The PDK used here is ASAP7 with modified .lib files: the timing, capacitance and power values were changed, while the .lef, .gds and wire RC files are unchanged. All results below are for the modified .lib, and differ from what the original PDK gives.

[src/rtl/regfile_writeback_queue.sv]
// Register-file writeback queue: buffers byte/word write requests and issues them as
// dual-slot commands to the input decoder. Define WB_PAIR_EN to pair independent byte writes.
module regfile_writeback_queue #(
  parameter int DEPTH = 4,
  parameter int PTR_W = 2
) (
  input  logic             clock,
  input  logic             reset_n,
  input  logic             req_valid,
  output logic             req_ready,
  input  logic [3:0]       req_reg,
  input  logic [1:0]       req_byte_en,
  input  logic [15:0]      req_data,
  input  logic             wb_hold,
  input  logic             wb_flush,
  output logic [1:0]       wr_en,
  output logic [9:0]       wr_addr,
  output logic [15:0]      data_out,
  output logic [PTR_W:0]   count
);

  localparam int CNT_W = PTR_W + 1;
  localparam logic [CNT_W-1:0] DEPTH_C = CNT_W'(DEPTH);

  typedef struct packed {
    logic [3:0]  rg;
    logic [1:0]  be;
    logic [15:0] data;
  } wb_req_t;

  wb_req_t          mem [DEPTH];
  wb_req_t          head;
  logic [PTR_W-1:0] wr_ptr, rd_ptr;
  logic             push;
  logic [1:0]       pop_n;
  logic [1:0]       nx_en;
  logic [9:0]       nx_addr;
  logic [15:0]      nx_data;

  // Readiness comes from the registered count only, so a same-cycle pop never frees a slot early.
  assign req_ready = (count < DEPTH_C);
  assign push      = req_valid && req_ready && !wb_flush;
  assign head      = mem[rd_ptr];

`ifdef WB_PAIR_EN
  logic [PTR_W-1:0] rd_ptr_nx1;
  logic             sec_byte, pair_ok;
  assign rd_ptr_nx1 = rd_ptr + 1'b1;
  assign sec_byte   = (mem[rd_ptr_nx1].be == 2'b01) || (mem[rd_ptr_nx1].be == 2'b10);
  // Same reg and same byte must stay ordered; same reg with different bytes may share a cycle.
  assign pair_ok    = sec_byte && (count >= CNT_W'(2)) &&
                      !((mem[rd_ptr_nx1].rg == head.rg) && (mem[rd_ptr_nx1].be == head.be));
`endif

  always_ff @(posedge clock) begin
    if (push) mem[wr_ptr] <= '{rg: req_reg, be: req_byte_en, data: req_data};
  end

  always_comb begin
    pop_n   = 2'd0;
    nx_en   = 2'b00;
    nx_addr = '0;
    nx_data = '0;
    if (!wb_hold && (count != '0)) begin
      case (head.be)
        2'b11: begin
          pop_n   = 2'd1;
          nx_en   = 2'b11;
          nx_addr = {1'b1, head.rg, 1'b0, head.rg};
          nx_data = head.data;
        end
        2'b01, 2'b10: begin
          pop_n         = 2'd1;
          nx_en         = 2'b01;
          nx_addr[4:0]  = {head.be[1], head.rg};
          nx_data[7:0]  = head.data[7:0];
`ifdef WB_PAIR_EN
          if (pair_ok) begin
            pop_n         = 2'd2;
            nx_en         = 2'b11;
            nx_addr[9:5]  = {mem[rd_ptr_nx1].be[1], mem[rd_ptr_nx1].rg};
            nx_data[15:8] = mem[rd_ptr_nx1].data[7:0];
          end
`endif
        end
        // Null entries are discarded but still consume the issue slot.
        default: pop_n = 2'd1;
      endcase
    end
  end

  always_ff @(posedge clock or negedge reset_n) begin
    if (!reset_n) begin
      wr_ptr   <= '0;
      rd_ptr   <= '0;
      count    <= '0;
      wr_en    <= 2'b00;
      wr_addr  <= '0;
      data_out <= '0;
    end else if (wb_flush) begin
      wr_ptr   <= '0;
      rd_ptr   <= '0;
      count    <= '0;
      wr_en    <= 2'b00;
      wr_addr  <= '0;
      data_out <= '0;
    end else begin
      wr_ptr   <= wr_ptr + PTR_W'(push);
      rd_ptr   <= rd_ptr + PTR_W'(pop_n);
      count    <= count + CNT_W'(push) - CNT_W'(pop_n);
      wr_en    <= nx_en;
      wr_addr  <= nx_addr;
      data_out <= nx_data;
    end
  end

endmodule
[config.mk]
export PLATFORM = asap7
export DESIGN_NAME = regfile_writeback_queue
export DESIGN_NICKNAME = d
export VERILOG_FILES = /design/src/rtl/regfile_writeback_queue.sv
export SDC_FILE = /design/constraint.sdc
export NUM_CORES = 1
export LEC_CHECK = 0
export BC_NLDM_LIB_FILES = /design/modified/asap7sc7p5t_AO_RVT_FF_nldm_211120.lib /design/modified/asap7sc7p5t_INVBUF_RVT_FF_nldm_220122.lib /design/modified/asap7sc7p5t_OA_RVT_FF_nldm_211120.lib /design/modified/asap7sc7p5t_SIMPLE_RVT_FF_nldm_211120.lib /design/modified/asap7sc7p5t_SEQ_RVT_FF_nldm_220123.lib
export CORE_UTILIZATION = 55
export CORNER = BC
export CTS_CLUSTER_SIZE = 40
export DETAILED_ROUTE_END_ITERATION = 8
export DONT_BUFFER_PORTS = 1
export GPL_ROUTABILITY_DRIVEN = 0
export PLACE_DENSITY = 0.76
export SLEW_MARGIN = 20
export SYNTH_ARGS = -nofsm -noshare
export SYNTH_HDL_FRONTEND = slang
export SYNTH_SLANG_ARGS = --single-unit
[constraint.sdc]
# times in ps, capacitances in fF
create_clock -name clock -period 360 [get_ports clock]
set_input_delay 36 -clock clock [delete_from_list [all_inputs] [get_ports clock]]
set_output_delay 36 -clock clock [all_outputs]
set_load 2 [all_outputs]
[asap7_excerpts/config.mk]
# Some lines of asap7/config.mk
# The design's config.mk overrides what is set with ?=.
export DONT_USE_CELLS          = *x1p*_ASAP7* *xp*_ASAP7*
export DONT_USE_CELLS          += SDF* ICG*
export IO_PLACER_H             ?= M4
export IO_PLACER_V             ?= M5
export MIN_ROUTING_LAYER       ?= M2
export MIN_CLK_ROUTING_LAYER   ?= M4
export MAX_ROUTING_LAYER       ?= M7
[asap7_excerpts/tech.lef]
# Some lines of asap7/lef/asap7_tech_1x_201209.lef
LAYER M1
  TYPE ROUTING ;
  DIRECTION VERTICAL ;
  PITCH 0.036 ;
  WIDTH 0.018 ;
END M1
LAYER M2
  TYPE ROUTING ;
  DIRECTION HORIZONTAL ;
  WIDTH 0.018 ;
  PITCH 0.045 0.036 ;
END M2
LAYER M3
  TYPE ROUTING ;
  DIRECTION VERTICAL ;
  PITCH 0.036 ;
  WIDTH 0.018 ;
END M3
LAYER M4
  TYPE ROUTING ;
  DIRECTION HORIZONTAL ;
  PITCH 0.048 ;
  WIDTH 0.024 ;
END M4
LAYER M5
  TYPE ROUTING ;
  DIRECTION VERTICAL ;
  PITCH 0.048 ;
  WIDTH 0.024 ;
END M5
LAYER M6
  TYPE ROUTING ;
  DIRECTION HORIZONTAL ;
  PITCH 0.064 ;
  WIDTH 0.032 ;
END M6
LAYER M7
  TYPE ROUTING ;
  DIRECTION VERTICAL ;
  PITCH 0.064 ;
  WIDTH 0.032 ;
  TYPE ROUTING ;
  DIRECTION VERTICAL ;
END M7
# Some lines of asap7/lef/asap7sc7p5t_28_R_1x_220121a.lef
SITE asap7sc7p5t
  CLASS CORE ;
  SIZE 0.054 BY 0.270 ;
END asap7sc7p5t
[asap7_excerpts/setRC.tcl]
# Some lines of asap7/setRC.tcl
# Resistance in kohm and capacitance in fF, per um of wire. Final timing uses extracted values instead.
set_layer_rc -layer M2 -resistance 4.62311E-02 -capacitance 1.84542E-01
set_layer_rc -layer M3 -resistance 3.63251E-02 -capacitance 1.53955E-01
set_layer_rc -layer M4 -resistance 2.03083E-02 -capacitance 1.89434E-01
set_layer_rc -layer M5 -resistance 1.93005E-02 -capacitance 1.71593E-01
set_layer_rc -layer M6 -resistance 1.18619E-02 -capacitance 1.76146E-01
set_layer_rc -layer M7 -resistance 1.25311E-02 -capacitance 1.47030E-01
set_wire_rc -signal -resistance 3.23151E-02 -capacitance 1.73323E-01
set_wire_rc -clock -resistance 5.13971E-02 -capacitance 1.44549E-01
[asap7_excerpts/modified/cells.lib]
/* Modified .lib (not the original ASAP7 values) */
/* An excerpt, not the whole library; the values are the modified ones that the flow read. It holds,
   for a selection of cell families, the type with the most total area after synthesis of run 1. It
   also covers part of the worst setup path after synthesis of run 1. Some of that path's arcs have
   their delay table, with only the index points near the path's slews and loads. Where several
   tables fit an arc's edges, the slowest sets its delay; tables that set no delay on this path are
   left out. Further tables are examples, with their first few index points only. Units and nominal
   conditions, the same in each file, are given once. Other cells, attributes and tables are
   omitted. */
/* /design/modified/asap7sc7p5t_AO_RVT_FF_nldm_211120.lib (modified) */
library (asap7sc7p5t_AO_RVT_FF_nldm_211120) {
  delay_model : table_lookup;
  capacitive_load_unit (1,ff);
  leakage_power_unit : "1pW";
  time_unit : "1ps";
  voltage_unit : "1V";
  input_threshold_pct_fall : 50;
  input_threshold_pct_rise : 50;
  nom_voltage : 0.77;
  output_threshold_pct_fall : 50;
  output_threshold_pct_rise : 50;
  slew_lower_threshold_pct_fall : 10;
  slew_lower_threshold_pct_rise : 10;
  slew_upper_threshold_pct_fall : 90;
  slew_upper_threshold_pct_rise : 90;
  lu_table_template (delay_template_7x7_x1) {
    variable_1 : input_net_transition;
    variable_2 : total_output_net_capacitance;
  }
  power_lut_template (power_template_7x7_x1) {
    variable_1 : input_transition_time;
    variable_2 : total_output_net_capacitance;
  }
  cell (AO21x1_ASAP7_75t_R) {
    area : 0.08748;
    leakage_power () {
      value : 63.9718;
    }
    pin (Y) {
      direction : output;
      function : "(A1 * A2) + (B)";
      timing () {
        related_pin : "A1";
        timing_sense : positive_unate;
        timing_type : combinational;
        cell_rise (delay_template_7x7_x1) {
          index_1 ("5, 10");
          index_2 ("0.72, 1.44");
          values ( \
            "22.8882, 27.1106", \
            "24.518, 28.7472" \
          );
        }
      }
      internal_power () {
        related_pin : "B";
        when : "(!A1 * !A2)";
        rise_power (power_template_7x7_x1) {
          index_1 ("5, 10, 20");
          index_2 ("0.72, 1.44, 2.88");
          values ( \
            "0.160686, 0.168246, 0.174801", \
            "0.152971, 0.159191, 0.165977", \
            "0.148453, 0.154092, 0.161258" \
          );
        }
      }
    }
    pin (A1) {
      direction : input;
      capacitance : 0.620008;
    }
    pin (A2) {
      direction : input;
      capacitance : 0.634173;
    }
    pin (B) {
      direction : input;
      capacitance : 0.634463;
    }
  }
}
/* /design/modified/asap7sc7p5t_INVBUF_RVT_FF_nldm_220122.lib (modified) */
library (asap7sc7p5t_INVBUF_RVT_FF_nldm_211120) {
  lu_table_template (delay_template_7x7_x1) {
    variable_1 : input_net_transition;
    variable_2 : total_output_net_capacitance;
  }
  cell (BUFx2_ASAP7_75t_R) {
    area : 0.0729;
    leakage_power () {
      value : 56.5361;
    }
    pin (Y) {
      direction : output;
      function : "A";
      timing () {
        related_pin : "A";
        timing_sense : positive_unate;
        timing_type : combinational;
        cell_fall (delay_template_7x7_x1) {
          index_1 ("5, 10, 20");
          index_2 ("1.44, 2.88, 5.76");
          values ( \
            "18.0834, 21.0674, 26.2184", \
            "20.2946, 23.2809, 28.3923", \
            "24.5141, 27.5122, 32.6272" \
          );
        }
      }
    }
    pin (A) {
      direction : input;
      capacitance : 0.663598;
    }
  }
  cell (INVx1_ASAP7_75t_R) {
    area : 0.04374;
    leakage_power () {
      value : 25.7668;
    }
    pin (Y) {
      direction : output;
      function : "!A";
      timing () {
        related_pin : "A";
        timing_sense : negative_unate;
        timing_type : combinational;
        cell_rise (delay_template_7x7_x1) {
          index_1 ("5, 10");
          index_2 ("0.72, 1.44, 2.88");
          values ( \
            "5.35398, 7.38976, 11.3761", \
            "6.87759, 9.12331, 13.0917" \
          );
        }
      }
    }
    pin (A) {
      direction : input;
      capacitance : 0.731576;
    }
  }
}
/* /design/modified/asap7sc7p5t_OA_RVT_FF_nldm_211120.lib (modified) */
library (asap7sc7p5t_OA_RVT_FF_nldm_211120) {
  lu_table_template (delay_template_7x7_x1) {
    variable_1 : input_net_transition;
    variable_2 : total_output_net_capacitance;
  }
  power_lut_template (power_template_7x7_x1) {
    variable_1 : input_transition_time;
    variable_2 : total_output_net_capacitance;
  }
  cell (OA211x2_ASAP7_75t_R) {
    area : 0.11664;
    leakage_power () {
      value : 51.6389;
    }
    pin (Y) {
      direction : output;
      function : "(A1 * B * C) + (A2 * B * C)";
      timing () {
        related_pin : "C";
        timing_sense : positive_unate;
        timing_type : combinational;
        when : "(A1 * A2 * B)";
        cell_fall (delay_template_7x7_x1) {
          index_1 ("20, 40");
          index_2 ("1.44, 2.88");
          values ( \
            "53.6782, 58.5882", \
            "65.5973, 70.5106" \
          );
        }
      }
      internal_power () {
        related_pin : "C";
        when : "(!A1 * A2 * B)";
        rise_power (power_template_7x7_x1) {
          index_1 ("5, 10");
          index_2 ("1.44, 2.88");
          values ( \
            "0.290245, 0.297833", \
            "0.287554, 0.294884" \
          );
        }
      }
    }
    pin (A1) {
      direction : input;
      capacitance : 0.638576;
    }
    pin (A2) {
      direction : input;
      capacitance : 0.673094;
    }
    pin (B) {
      direction : input;
      capacitance : 0.51568;
    }
    pin (C) {
      direction : input;
      capacitance : 0.527768;
    }
  }
  cell (OA21x2_ASAP7_75t_R) {
    area : 0.10206;
    pin (Y) {
      direction : output;
      function : "(A1 * B) + (A2 * B)";
      timing () {
        related_pin : "B";
        timing_sense : positive_unate;
        timing_type : combinational;
        when : "(A1 * !A2)";
        cell_fall (delay_template_7x7_x1) {
          index_1 ("20, 40, 80");
          index_2 ("1.44, 2.88");
          values ( \
            "28.938, 32.6076", \
            "36.4392, 40.3491", \
            "46.9365, 51.1484" \
          );
        }
      }
    }
    pin (A1) {
      direction : input;
      capacitance : 0.729661;
    }
    pin (A2) {
      direction : input;
      capacitance : 0.765218;
    }
    pin (B) {
      direction : input;
      capacitance : 0.750859;
    }
  }
}
/* /design/modified/asap7sc7p5t_SIMPLE_RVT_FF_nldm_211120.lib (modified) */
library (asap7sc7p5t_SIMPLE_RVT_FF_nldm_250407) {
  lu_table_template (delay_template_7x7) {
    variable_1 : input_net_transition;
    variable_2 : total_output_net_capacitance;
  }
  cell (AND2x2_ASAP7_75t_R) {
    area : 0.08748;
    cell_leakage_power : 82.2506;
    leakage_power () {
      value : 82.2506;
    }
    pin (Y) {
      direction : output;
      function : "(A * B)";
    }
    pin (A) {
      direction : input;
      capacitance : 0.497664;
    }
    pin (B) {
      direction : input;
      capacitance : 0.50777;
    }
  }
  cell (AND3x1_ASAP7_75t_R) {
    area : 0.08748;
    pin (Y) {
      direction : output;
      function : "(A * B * C)";
      timing () {
        related_pin : "B";
        timing_sense : positive_unate;
        timing_type : combinational;
        cell_rise (delay_template_7x7) {
          index_1 ("20, 40, 80");
          index_2 ("2.88, 5.76");
          values ( \
            "42.9113, 55.7897", \
            "47.5364, 60.6928", \
            "54.0524, 67.228" \
          );
        }
      }
    }
    pin (A) {
      direction : input;
      capacitance : 0.574923;
    }
    pin (B) {
      direction : input;
      capacitance : 0.538953;
    }
    pin (C) {
      direction : input;
      capacitance : 0.567967;
    }
  }
  cell (FAx1_ASAP7_75t_R) {
    area : 0.20412;
    cell_leakage_power : 113.435;
    leakage_power () {
      value : 113.435;
    }
    pin (CON) {
      direction : output;
      function : "(!A * !B) + (!A * !CI) + (!B * !CI)";
      timing () {
        related_pin : "A";
        timing_sense : negative_unate;
        timing_type : combinational;
        cell_rise (delay_template_7x7) {
          index_1 ("5, 10");
          index_2 ("0.72, 1.44, 2.88");
          values ( \
            "16.8553, 21.3912, 30.3632", \
            "18.4805, 23.0316, 32.0303" \
          );
        }
      }
    }
    pin (SN) {
      direction : output;
      function : "(A * B * !CI) + (A * !B * CI) + (!A * B * CI) + (!A * !B * !CI)";
    }
    pin (A) {
      direction : input;
      capacitance : 2.4928;
    }
    pin (B) {
      direction : input;
      capacitance : 2.73522;
    }
    pin (CI) {
      direction : input;
      capacitance : 2.01457;
    }
  }
  cell (NAND2x1_ASAP7_75t_R) {
    area : 0.08748;
    cell_leakage_power : 65.7205;
    leakage_power () {
      value : 65.7205;
    }
    pin (Y) {
      direction : output;
      function : "(!A) + (!B)";
      timing () {
        related_pin : "A";
        timing_sense : negative_unate;
        timing_type : combinational;
        cell_rise (delay_template_7x7) {
          index_1 ("5, 10");
          index_2 ("0.72, 1.44, 2.88");
          values ( \
            "7.59984, 9.56206, 13.3763", \
            "9.2061, 11.18, 15.0203" \
          );
        }
      }
    }
    pin (A) {
      direction : input;
      capacitance : 1.00345;
    }
    pin (B) {
      direction : input;
      capacitance : 1.00491;
    }
  }
  cell (NOR2x1_ASAP7_75t_R) {
    area : 0.08748;
    cell_leakage_power : 24.7714;
    leakage_power () {
      value : 24.7714;
    }
    pin (Y) {
      direction : output;
      function : "(!A * !B)";
    }
    pin (A) {
      direction : input;
      capacitance : 1.06765;
    }
    pin (B) {
      direction : input;
      capacitance : 1.08211;
    }
  }
  cell (NOR3x1_ASAP7_75t_R) {
    area : 0.16038;
    pin (Y) {
      direction : output;
      function : "(!A * !B * !C)";
      timing () {
        related_pin : "C";
        timing_sense : negative_unate;
        timing_type : combinational;
        cell_fall (delay_template_7x7) {
          index_1 ("20, 40");
          index_2 ("2.88, 5.76");
          values ( \
            "34.6555, 46.9521", \
            "44.7656, 58.2707" \
          );
        }
      }
    }
    pin (A) {
      direction : input;
      capacitance : 1.40653;
    }
    pin (B) {
      direction : input;
      capacitance : 1.36856;
    }
    pin (C) {
      direction : input;
      capacitance : 1.33006;
    }
  }
  cell (OR2x2_ASAP7_75t_R) {
    area : 0.08748;
    cell_leakage_power : 61.9434;
    leakage_power () {
      value : 61.9434;
    }
    pin (Y) {
      direction : output;
      function : "(A) + (B)";
      timing () {
        related_pin : "A";
        timing_sense : positive_unate;
        timing_type : combinational;
        cell_rise (delay_template_7x7) {
          index_1 ("5, 10");
          index_2 ("1.44, 2.88, 5.76");
          values ( \
            "25.2821, 29.451, 36.8002", \
            "28.0446, 32.2027, 39.5655" \
          );
        }
      }
    }
    pin (A) {
      direction : input;
      capacitance : 0.648754;
    }
    pin (B) {
      direction : input;
      capacitance : 0.646407;
    }
  }
  cell (TIEHIx1_ASAP7_75t_R) {
    area : 0.04374;
    cell_leakage_power : 0.761064;
    leakage_power () {
      value : 0.761064;
    }
    pin (H) {
      direction : output;
      function : "1";
    }
  }
  cell (XNOR2x2_ASAP7_75t_R) {
    area : 0.16038;
    cell_leakage_power : 140.472;
    leakage_power () {
      value : 140.472;
    }
    pin (Y) {
      direction : output;
      function : "(A * B) + (!A * !B)";
      timing () {
        related_pin : "A";
        timing_sense : non_unate;
        timing_type : combinational;
        cell_rise (delay_template_7x7) {
          index_1 ("5, 10");
          index_2 ("1.44, 2.88");
          values ( \
            "25.7118, 28.5233", \
            "27.1445, 29.9627" \
          );
        }
      }
    }
    pin (A) {
      direction : input;
      capacitance : 1.21211;
    }
    pin (B) {
      direction : input;
      capacitance : 1.13606;
    }
  }
}
/* /design/modified/asap7sc7p5t_SEQ_RVT_FF_nldm_220123.lib (modified) */
library (asap7sc7p5t_SEQ_RVT_FF_nldm_220123) {
  lu_table_template (delay_template_7x7) {
    variable_1 : input_net_transition;
    variable_2 : total_output_net_capacitance;
  }
  power_lut_template (passive_power_template_7x1) {
    variable_1 : input_transition_time;
  }
  cell (DFFASRHQNx1_ASAP7_75t_R) {
    area : 0.37908;
    pin (QN) {
      direction : output;
      function : "IQN";
      timing () {
        related_pin : "CLK";
        timing_sense : non_unate;
        timing_type : rising_edge;
        cell_rise (delay_template_7x7) {
          index_1 ("5, 10, 20");
          index_2 ("2.88, 5.76");
          values ( \
            "46.7685, 56.5432", \
            "48.3117, 58.0845", \
            "51.0465, 60.8223" \
          );
        }
      }
    }
    pin (CLK) {
      direction : input;
      capacitance : 0.654098;
    }
    pin (D) {
      direction : input;
      capacitance : 0.810458;
    }
    pin (RESETN) {
      direction : input;
      capacitance : 1.04378;
    }
    pin (SETN) {
      direction : input;
      capacitance : 1.5138;
    }
    ff (IQN,IQNN) {
      clear : "!SETN";
      clocked_on : "CLK";
      next_state : "!D";
      preset : "!RESETN";
    }
  }
  cell (DFFHQNx1_ASAP7_75t_R) {
    area : 0.2916;
    leakage_power () {
      value : 110.01;
    }
    pin (QN) {
      direction : output;
      function : "IQN";
    }
    pin (CLK) {
      direction : input;
      capacitance : 0.678613;
      internal_power () {
        when : "(!D * !QN)";
        fall_power (passive_power_template_7x1) {
          index_1 ("5, 10");
          values ( \
            "0.773734, 0.767489" \
          );
        }
      }
    }
    pin (D) {
      direction : input;
      capacitance : 0.807755;
    }
    ff (IQN,IQNN) {
      clocked_on : "CLK";
      next_state : "!D";
    }
  }
}
The following results are with the modified .lib, not the original.
Cells and area after synthesis of run 1, for the excerpt's cell types
Instances and area: DFFHQNx1 (number 88, total area 25.661 um^2); DFFASRHQNx1 (number 34, total area 12.889 um^2); OA211x2 (number 56, total area 6.532 um^2); AO21x1 (number 72, total area 6.299 um^2); NOR2x1 (number 67, total area 5.861 um^2); NAND2x1 (number 65, total area 5.686 um^2); INVx1 (number 78, total area 3.412 um^2); OA21x2 (number 25, total area 2.552 um^2); BUFx2 (number 31, total area 2.260 um^2); AND2x2 (number 12, total area 1.050 um^2); AND3x1 (number 11, total area 0.962 um^2); XNOR2x2 (number 3, total area 0.481 um^2); OR2x2 (number 4, total area 0.350 um^2); FAx1 (number 1, total area 0.204 um^2); NOR3x1 (number 1, total area 0.160 um^2); TIEHIx1 (number 1, total area 0.044 um^2); other types (9) (number 18, total area 2.216 um^2); total (number 567, total area 76.618 um^2).

Worst setup path after synthesis of run 1, arc by arc
No wires, ideal clock.

Path type: register to register. Launch clock arrival: 0.0 ps.

Arc by arc: DFFASRHQNx1 (pins CLK->QN, edges rise->rise, input transition 0.0 ps, load capacitance 5.64 fF, arc delay 54.6 ps); AND3x1 (pins B->Y, edges rise->rise, input transition 43.6 ps, load capacitance 3.07 fF, arc delay 49.0 ps); NOR3x1 (pins C->Y, edges rise->fall, input transition 37.3 ps, load capacitance 2.93 fF, arc delay 43.6 ps); OA21x2 (pins B->Y, edges fall->fall, input transition 50.4 ps, load capacitance 2.74 fF, arc delay 42.7 ps); BUFx2 (pins A->Y, edges fall->fall, input transition 19.2 ps, load capacitance 5.20 fF, arc delay 31.3 ps); OA211x2 (pins C->Y, edges fall->fall, input transition 21.8 ps, load capacitance 0.81 fF, arc delay 52.6 ps).

Arrival: 273.9 ps. Data required time: 352.3 ps. Slack: 78.4 ps.

The following results are with the modified .lib, not the original.
==> reports/results.txt, run 1 <==
Placement Cell Area - 79.2 µm²
first drt pass iteration count - 4
pin count of the biggest net entering global routing - 46
Final Hold Vio Count - 0
boundary pin count - 59
CP Data Required Time - 441 ps
CP startpoint kind - register
Final Critical Period - 338 ps
GR Util M2 - 19.1%
GRT Util Overall - 8.96%
Fmax - 2.96 GHz
core area - 137 µm²
max-slew violations - 0
Sink Count - 122
area share of the largest cell type after synthesis - 33.5%
worst setup path class - register to register
per-cell routed wire length - 1.68 µm
VDD IR max - 0.0105 V
Synth cell types - 25
worst setup margin - 22.4 ps
first-pass GRT wire length - 2220 µm
CTS tree - done
Cell Area, Synth - 76.6 µm²
Critical Path AT - 419 ps
Finished Layout Cells - 790
vias in the first global route - 4999
Hold Startpoint - req_data[13]
Setup-failing EPs final - 0
share of cells above drive strength 1 - 35.2%
H-tree levels - 4
Via-to-Cell Ratio - 6.38
largest area contributor in the netlist - DFFHQNx1
total number of vias - 5040
sequential area share after synthesis - 50.3%
setup bufs post-CTS - 0
Die W - 13.8 µm
Post-Syn Instances - 567
Finished Cell Area - 91.0 µm²
Reg clk slew, reported paths - 17 ps
die height - 13.8 µm
clock root buffer master - BUFx4
Sum Neg Setup Slack - 0 ps
row count - 43
GRT Residual Overflow - 0
CTS buffer count - 17
YS warnings - 1
GRT M3 Usage - 18.4%
drt total wl - 1330 µm
Yosys reg bits - 122
fin crit share - 93.8%
CTS Buffer Depth - 2
Nets - 719
Worst Tran Pin Value - 192 ps
M4 Use GR - 2.91%
CP Capture Type - register
Initial DRC Count - 88
Port Buffer Count - 0
hpwl dp - 835 µm
FF-to-FF Start - rd_ptr[0]
Avg Inst Size Synth - 0.135 µm²
Fin Clk Skew - 5.71 ps
Area Overhead vs Synth - 18.7%
final core occ - 66.6%
Worst Setup SP - rd_ptr[0]
CP Max Fanout - 23
maxcap violations - 0
Antenna diodes - 0
Pwr per Cell Area - 29800 nW/µm²
drt drc - 0
Initial Util - 56.1%
ANT nets after route - 0
leakage - 35.7 nW
Hold Crit Class - primary input to register
unrepaired setup endpoints after global routing - false
dpl ws - -0.646 ps
Area contributors post-synth - DFFHQNx1 (33%), DFFASRHQNx1 (17%), OA211x2 (8.5%)
worst relative slew slack - 40.0%
clock latency on the worst-skew pair - 90 ps
outcome - finished clean
setup slack, reg-to-reg - 22 ps
busiest metal layer after global routing - M2
Die ar. - 190 µm²
placed cell count - 660
## registers in the layout, indices dropped and copies added (netlist names)
name,flops
mem,88
data_out,16
wr_addr,10
count,3
rd_ptr,2
wr_ptr,2
wr_en,1
## path summary, 6_finish.rpt
| path | end | cells past startpoint |
|---|---|---|
| setup / recovery | data_out[4] | 4 |
| hold / removal | mem[0][13] | 3 |
| setup reg to reg | data_out[4] | 4 |
| hold reg to reg | mem[3][10] | 2 |
| max in group asynchronous | wr_addr[4] | 2 |
| min in group asynchronous | data_out[4] | 2 |
## cell usage in the layout, fill, tap and decap left out, drive strengths merged
master	count
NOR2	67
FA	1
BUF	132
MAJ	1
AND5	3
NAND2	65
OAI21	1
XNOR2	3
DFFHQN	88
OR3	1
OA21	25
OR4	3
AO21	72
OA211	56
AND2	12
TIEHI	34
XOR2	2
DFFASRHQN	34
OR2	4
NOR3	1
INV	88
AND3	11
## timing repair
action | in CTS | in global routing
resized for setup | 1 | 0
hold buffers | 96 | 2
setup endpoints to repair | 8 | 0
endpoints found under the hold margin | 129 | 3
## layout make-up
type	count	area [µm²]
fill	697	45.7
sequential	122	38.5
multi-input combinational	328	32.0
timing repair buffer	110	8.37
clock buffer	22	3.94
inverter	78	3.41
tap	86	2.51
tie	34	1.49
clock inverter	10	0.714
## Yosys cell counts, drive strengths merged
cell type,number
OR3,1
AO21,72
AND3,11
NAND2,65
NOR3,1
AND2,12
OA211,56
OAI21,1
OA21,25
TIEHI,1
DFFASRHQN,34
OR2,4
INV,78
MAJ,1
XOR2,2
NOR2,67
XNOR2,3
DFFHQN,88
BUF,38
AND5,3
OR4,3
FA,1
## metrics by stage
stage	hold slack [ps]	total power [mW]
after detailed placement	24.9	1.81
after global routing	0.116	2.78
after global placement	25.9	1.79
after floorplan	18.9	1.78
final	2.93	2.71
after CTS	0.272	2.71
## per-layer routing
layer  up-vias  wire length (µm)
M7           -                 0
M6           0                 0
M5           0                49
M4          51               108
M3         229               663
M2        2714               509
M1        2046                 -
## worst max-delay path: stages (launching register included)
cell	delay, ps
DFFASRHQNx1	45
BUFx3	41
OA211x2	73
OR4x2	89
OA211x2	78
## logic make-up after synthesis
group	after synthesis	synth area share (%)
simple gates	167	19.3
flops	122	50.3
buf+inv	116	8.58
xor+xnor	5	1.05
compound gates	154	20.2
other cells	1	0.0571
fa+ha+maj	2	0.438
## report_power, final
group          switching [mW]  internal, mW
clock network           0.253         0.561
logic                   0.343         0.586
registers               0.139         0.830
Power figures use the tool's default switching activity.
==> run 2, diff against run 1 <==
- CORE_MARGIN: not set -> 2
- PLACE_DENSITY: 0.76 -> 0.73
- clock period: 360 -> 400 ps (I/O delays scaled with it)
The following results are with the modified .lib, not the original.
==> reports/results.txt, run 2 (synthesis results as in run 1) <==
Finished Layout Cells - 776 (was 790)
Fmax - 2.69 GHz (was 2.96 GHz)
Initial Util - 56.3% (was 56.1%)
Reg clk slew, reported paths - 16 ps (was 17 ps)
maxcap violations - 0 (unchanged)
most frequent cells in the layout - BUFx2 (90), DFFHQNx1 (88), INVx1 (79) (was BUFx2 (98), DFFHQNx1 (88), INVx1 (80))
Die ar. - 250 µm² (was 190 µm²)
Reg with most FFs - mem (unchanged)
Sink Count - 122 (unchanged)
Antenna diodes - 0 (unchanged)
Final Critical Period - 372 ps (was 338 ps)
GRT Util Overall - 6.97% (was 8.96%)
row count - 43 (unchanged)
Critical Path AT - 452 ps (was 419 ps)
Fin Clk Skew - 5.52 ps (was 5.71 ps)
die height - 15.8 µm (was 13.8 µm)
pin count of the biggest net entering global routing - 42 (was 46)
CTS buffer count - 17 (unchanged)
reg2reg end - data_out[4] (unchanged)
unrepaired setup endpoints after global routing - false (unchanged)
Hold Crit Depth - 3 (unchanged)
drt total wl - 1380 µm (was 1330 µm)
total number of vias - 4972 (was 5040)
Initial DRC Count - 84 (was 88)
Hold Crit Class - primary input to register (unchanged)
Clk pwr share - 29.6% (was 30.0%)
max FFs per register - 88 (unchanged)
first-pass GRT wire length - 2230 µm (was 2220 µm)
setup bufs post-CTS - 0 (unchanged)
combinational share of power - 34.2% (about the same)
worst setup path class - register to register (unchanged)
FF-to-FF Start - rd_ptr[1] (was rd_ptr[0])
hpwl dp - 894 µm (was 835 µm)
Setup-failing EPs final - 0 (unchanged)
cells on worst reg2reg path - 3 (was 4)
clock latency on the worst-skew pair - 91 ps (was 90 ps)
per-cell routed wire length - 1.78 µm (was 1.68 µm)
CP startpoint kind - register (unchanged)
core area - 136 µm² (was 137 µm²)
Final Hold Vio Count - 0 (unchanged)
H-tree levels - 4 (unchanged)
Nets - 705 (was 719)
fin crit share - 93.0% (was 93.8%)
CP Max Fanout - 18 (was 23)
Switching Share - 26.9% (was 27.1%)
ANT nets after route - 0 (unchanged)
CP Data Required Time - 480 ps (was 441 ps)
Via-to-Cell Ratio - 6.41 (was 6.38)
VDD IR max - 0.00963 V (was 0.0105 V)
commonest non-fill, non-tap cell in the layout - BUFx2 (unchanged)
top flop regs - mem: 88 flops, data_out: 16 flops, wr_addr: 10 flops (unchanged)
CTS tree - done (unchanged)
Reg power frac - 36.2% (was 35.7%)
internal power - 1.77 mW (was 1.98 mW)
Die W - 15.8 µm (was 13.8 µm)
leakage - 34.9 nW (was 35.7 nW)
Sw Pwr - 0.652 mW (was 0.735 mW)
boundary pin count - 59 (unchanged)
CTS Buffer Depth - 2 (unchanged)
Pwr per Cell Area - 27000 nW/µm² (was 29800 nW/µm²)
first drt pass iteration count - 4 (unchanged)
GRT Residual Overflow - 0 (unchanged)
Hold Startpoint - wb_flush (was req_data[13])
vias in the first global route - 4619 (was 4999)
Area Overhead vs Synth - 17.1% (was 18.7%)
max-slew violations - 0 (unchanged)
worst relative slew slack - 38.5% (was 40.0%)
drt drc - 0 (unchanged)
filler cell count - 718 (was 697)
hold slack - 1.35 ps (was 2.93 ps)
Sum Neg Setup Slack - 0 ps (unchanged)
clock root buffer master - BUFx4 (unchanged)
Hold Path Sink - mem[0][6] (was mem[0][13])
setup slack, reg-to-reg - 28 ps (was 22 ps)
placed cell count - 658 (was 660)
outcome - finished clean (unchanged)
share of cells above drive strength 1 - 33.9% (was 35.2%)
Port Buffer Count - 0 (unchanged)
final core occ - 66.0% (was 66.6%)
Worst Tran Pin Value - 197 ps (was 192 ps)
CP Capture Type - register (unchanged)
==> run 2: cell count changes in the layout (fill, tap and decap cells not counted), moves of 3 or more <==
cell and delta:
BUFx2 -8, INVx2 +3, INVx4 -3, BUFx4f -4
==> run 2: power groups by stage <==
stage | Sequential (mW) | Combinational, mW | Clock, mW
6_report | 0.879 | 0.829 | 0.718
5_1_grt | 0.889 | 0.862 | 0.738
2_1_floorplan | 0.876 | 0.723 | 0
4_1_cts | 0.879 | 0.822 | 0.720
3_3_place_gp | 0.892 | 0.727 | 0
3_5_place_dp | 0.894 | 0.733 | 0
==> run 2: layout make-up <==
cell class	instances	area, µm²	area share [%]
clock inverters	8	0.510	0.569
well taps	86	2.51	2.79
clock buffers	24	3.95	4.40
tie cells	34	1.49	1.66
multi-input cells	328	32.0	35.7
flip-flops and latches	122	38.5	43.0
repair buffers	96	7.32	8.16
inverters	78	3.41	3.80
==> run 2: per-layer routing <==
metal / global-route usage, % / wire, µm / vias up
M1: - / - / 2018
M2: 15.3 / 549 / 2657
M3: 13.4 / 644 / 254
M4: 3.17 / 136 / 43
M5: 2.36 / 50 / 0
M6: 0 / 0 / 0
M7: 0 / 0 / -
==> run 2: critical path, cell delays in order (launching register included) <==
cell and delay (ps):
DFFASRHQNx1 87, OA211x2 78, OR4x1 99, OA211x2 95
==> run 2: repair_timing <==
item,4_1_cts,5_1_grt
resized for setup,0,0
hold buffers,73,13
endpoints found under the hold margin,129,15
==> run 2: worst max path at each step <==
stage / cells after the start / to / slack (ps) / from
final: 3 / data_out[4] / 28 / rd_ptr[1]
after floorplan: 5 / data_out[11] / 118 / count[2]
after global placement: 3 / data_out[7] / 41 / rd_ptr[1]
after CTS: 3 / data_out[5] / 32 / rd_ptr[1]
after global routing: 3 / data_out[1] / 23 / rd_ptr[1]
after detailed placement: 3 / data_out[7] / 38 / rd_ptr[1]
==> run 2: through the flow <==
| stage | setup slack, ps | area (µm²) | total power [mW] |
|---|---|---|---|
| 2_1_floorplan | 118 | 78.1 | 1.60 |
| 3_3_place_gp | 41.2 | 79.0 | 1.62 |
| 3_5_place_dp | 37.6 | 79.0 | 1.63 |
| 4_1_cts | 31.9 | 88.8 | 2.42 |
| 5_1_grt | 23.0 | 89.7 | 2.49 |
| 6_report | 27.9 | 89.7 | 2.43 |
==> run 3, diff against run 2 <==
- CORE_MARGIN: 2 -> 1.2
- CTS_CLUSTER_DIAMETER: not set -> 10
The following results are with the modified .lib, not the original.
==> reports/results.txt, run 3 (synthesis results as in run 1) <==
commonest non-fill, non-tap cell in the layout - BUFx2 (unchanged)
fin crit share - 94.3% (was 93.0%)
vias in the first global route - 4636 (was 4619)
VDD IR max - 0.00955 V (was 0.00963 V)
M2 WL - 486 µm (was 549 µm)
WL M4 - 134 µm (was 136 µm)
Switching Share - 26.8% (was 26.9%)
drt drc - 0 (unchanged)
worst relative slew slack - 36.2% (was 38.5%)
clock latency on the worst-skew pair - 91 ps (about the same)
maxcap violations - 0 (unchanged)
per-cell routed wire length - 1.70 µm (was 1.78 µm)
worst setup path class - register to register (unchanged)
FF-to-FF Start - rd_ptr[0] (was rd_ptr[1])
Antenna diodes - 0 (unchanged)
outcome - finished clean (unchanged)
Port Buffer Count - 0 (unchanged)
leakage - 34.7 nW (was 34.9 nW)
CTS Buffer Depth - 2 (unchanged)
setup slack, reg-to-reg - 23 ps (was 28 ps)
Fin Clk Skew - 6.45 ps (was 5.52 ps)
internal power - 1.76 mW (was 1.77 mW)
boundary pin count - 59 (unchanged)
CTS buffer count - 17 (unchanged)
Initial Util - 56.3% (unchanged)
Area Overhead vs Synth - 16.8% (was 17.1%)
max FFs per register - 88 (unchanged)
top flop regs - mem: 88 flops, data_out: 16 flops, wr_addr: 10 flops (unchanged)
GRT Residual Overflow - 0 (unchanged)
Reg with most FFs - mem (unchanged)
placed cell count - 657 (was 658)
Worst Setup EP - data_out[2] (was data_out[4])
Final Hold Vio Count - 0 (unchanged)
Sink Count - 122 (unchanged)
Reg clk slew, reported paths - 16 ps (about the same)
Initial DRC Count - 79 (was 84)
Reg power frac - 36.5% (was 36.2%)
core area - 136 µm² (unchanged)
CP Data Required Time - 480 ps (about the same)
filler cell count - 711 (was 718)
clock root buffer master - BUFx4 (unchanged)
Setup-failing EPs final - 0 (unchanged)
ANT nets after route - 0 (unchanged)
reg2reg end - data_out[2] (was data_out[4])
routed wl M3 - 656 µm (was 644 µm)
Nets - 706 (was 705)
Pwr per Cell Area - 26900 nW/µm² (was 27000 nW/µm²)
cells on worst reg2reg path - 4 (was 3)
most frequent cells in the layout - BUFx2 (89), DFFHQNx1 (88), INVx1 (83) (was BUFx2 (90), DFFHQNx1 (88), INVx1 (79))
drt total wl - 1320 µm (was 1380 µm)
share of cells above drive strength 1 - 33.4% (was 33.9%)
CTS tree - done (unchanged)
row count - 43 (unchanged)
Die ar. - 202 µm² (was 250 µm²)
Hold Crit Class - primary input to register (unchanged)
CP Max Fanout - 13 (was 18)
unrepaired setup endpoints after global routing - false (unchanged)
pin count of the biggest net entering global routing - 46 (was 42)
CP startpoint kind - register (unchanged)
GRT Util Overall - 8.37% (was 6.97%)
Fmax - 2.65 GHz (was 2.69 GHz)
die height - 14.2 µm (was 15.8 µm)
Final Critical Period - 377 ps (was 372 ps)
H-tree levels - 4 (unchanged)
max-slew violations - 0 (unchanged)
Clk pwr share - 28.8% (was 29.6%)
Die W - 14.2 µm (was 15.8 µm)
first-pass GRT wire length - 2110 µm (was 2230 µm)
CP Capture Type - register (unchanged)
combinational share of power - 34.8% (was 34.2%)
Sw Pwr - 0.645 mW (was 0.652 mW)
worst setup margin - 22.9 ps (was 27.9 ps)
Worst Tran Pin Value - 204 ps (was 197 ps)
Critical Path AT - 457 ps (was 452 ps)
Worst Setup SP - rd_ptr[0] (was rd_ptr[1])
Finished Layout Cells - 775 (was 776)
first drt pass iteration count - 4 (unchanged)
Via-to-Cell Ratio - 6.29 (was 6.41)
dpl ws - -2.09 ps (was 37.6 ps)
total number of vias - 4871 (was 4972)
hpwl dp - 830 µm (was 894 µm)
run 3: cell type report:
cell class / count / area (µm²) / share of cell area, %
timing repair buffer: 97 / 7.26 / 8.12
multi-input combinational: 328 / 32.0 / 35.8
tap: 86 / 2.51 / 2.80
sequential: 122 / 38.5 / 43.1
inverter: 78 / 3.41 / 3.81
clock buffer: 20 / 3.67 / 4.11
tie: 34 / 1.49 / 1.66
clock inverter: 10 / 0.569 / 0.636
run 3: worst min path at each step:
stage                startpoint         end  slack [ps]  cells past startpoint
finish              req_data[5]   mem[1][5]           3                      3
global route        req_data[3]   mem[3][3]        0.06                      3
CTS                     wb_hold    count[1]        0.03                      4
detailed placement      reset_n  wr_addr[6]          24                      0
global placement        reset_n  wr_addr[4]          24                      0
floorplan               reset_n    count[0]          23                      0
run 3: repair_timing:
action	4_1_cts	5_1_grt
hold buffers	73	15
setup buffers	0	0
endpoints found under the setup margin	8	0
hold endpoints to repair	129	18
resized for setup	1	0
run 3: power groups by stage:
stage | combinational, mW | sequential [mW] | clock (mW)
final | 0.836 | 0.877 | 0.692
after global routing | 0.869 | 0.886 | 0.714
after CTS | 0.828 | 0.877 | 0.695
after detailed placement | 0.733 | 0.893 | 0
after global placement | 0.726 | 0.891 | 0
after floorplan | 0.723 | 0.876 | 0
run 3: routing by layer:
layer  GRT usage, %  vias up  part of all wire, %
M7                0        -                    0
M2             17.4     2584                   37
M6                0        0                    0
M3             16.9      226                   50
M4             3.91       43                   10
M1                -     2018                    -
M5             2.71        0                  3.2
run 3: metrics by stage:
step / hold slack, ps / area (µm²) / utilization, % / setup TNS, ps / power, mW
after floorplan: 22.9 / 78.1 / - / 0 / 1.60
after global placement: 24.3 / 78.8 / 57.9 / 0 / 1.62
after detailed placement: 24.1 / 78.8 / 57.9 / -12.0 / 1.63
after CTS: 0.0336 / 88.4 / 65.0 / 0 / 2.40
after global routing: 0.0637 / 89.5 / 65.8 / 0 / 2.47
final: 3.05 / 89.5 / 65.8 / 0 / 2.40
run 3: worst max-delay path, stage by stage (launching register included):
cell	delay, ps
DFFASRHQNx1	72
INVx1	43
OA211x2	81
OR4x2	90
OA211x2	78
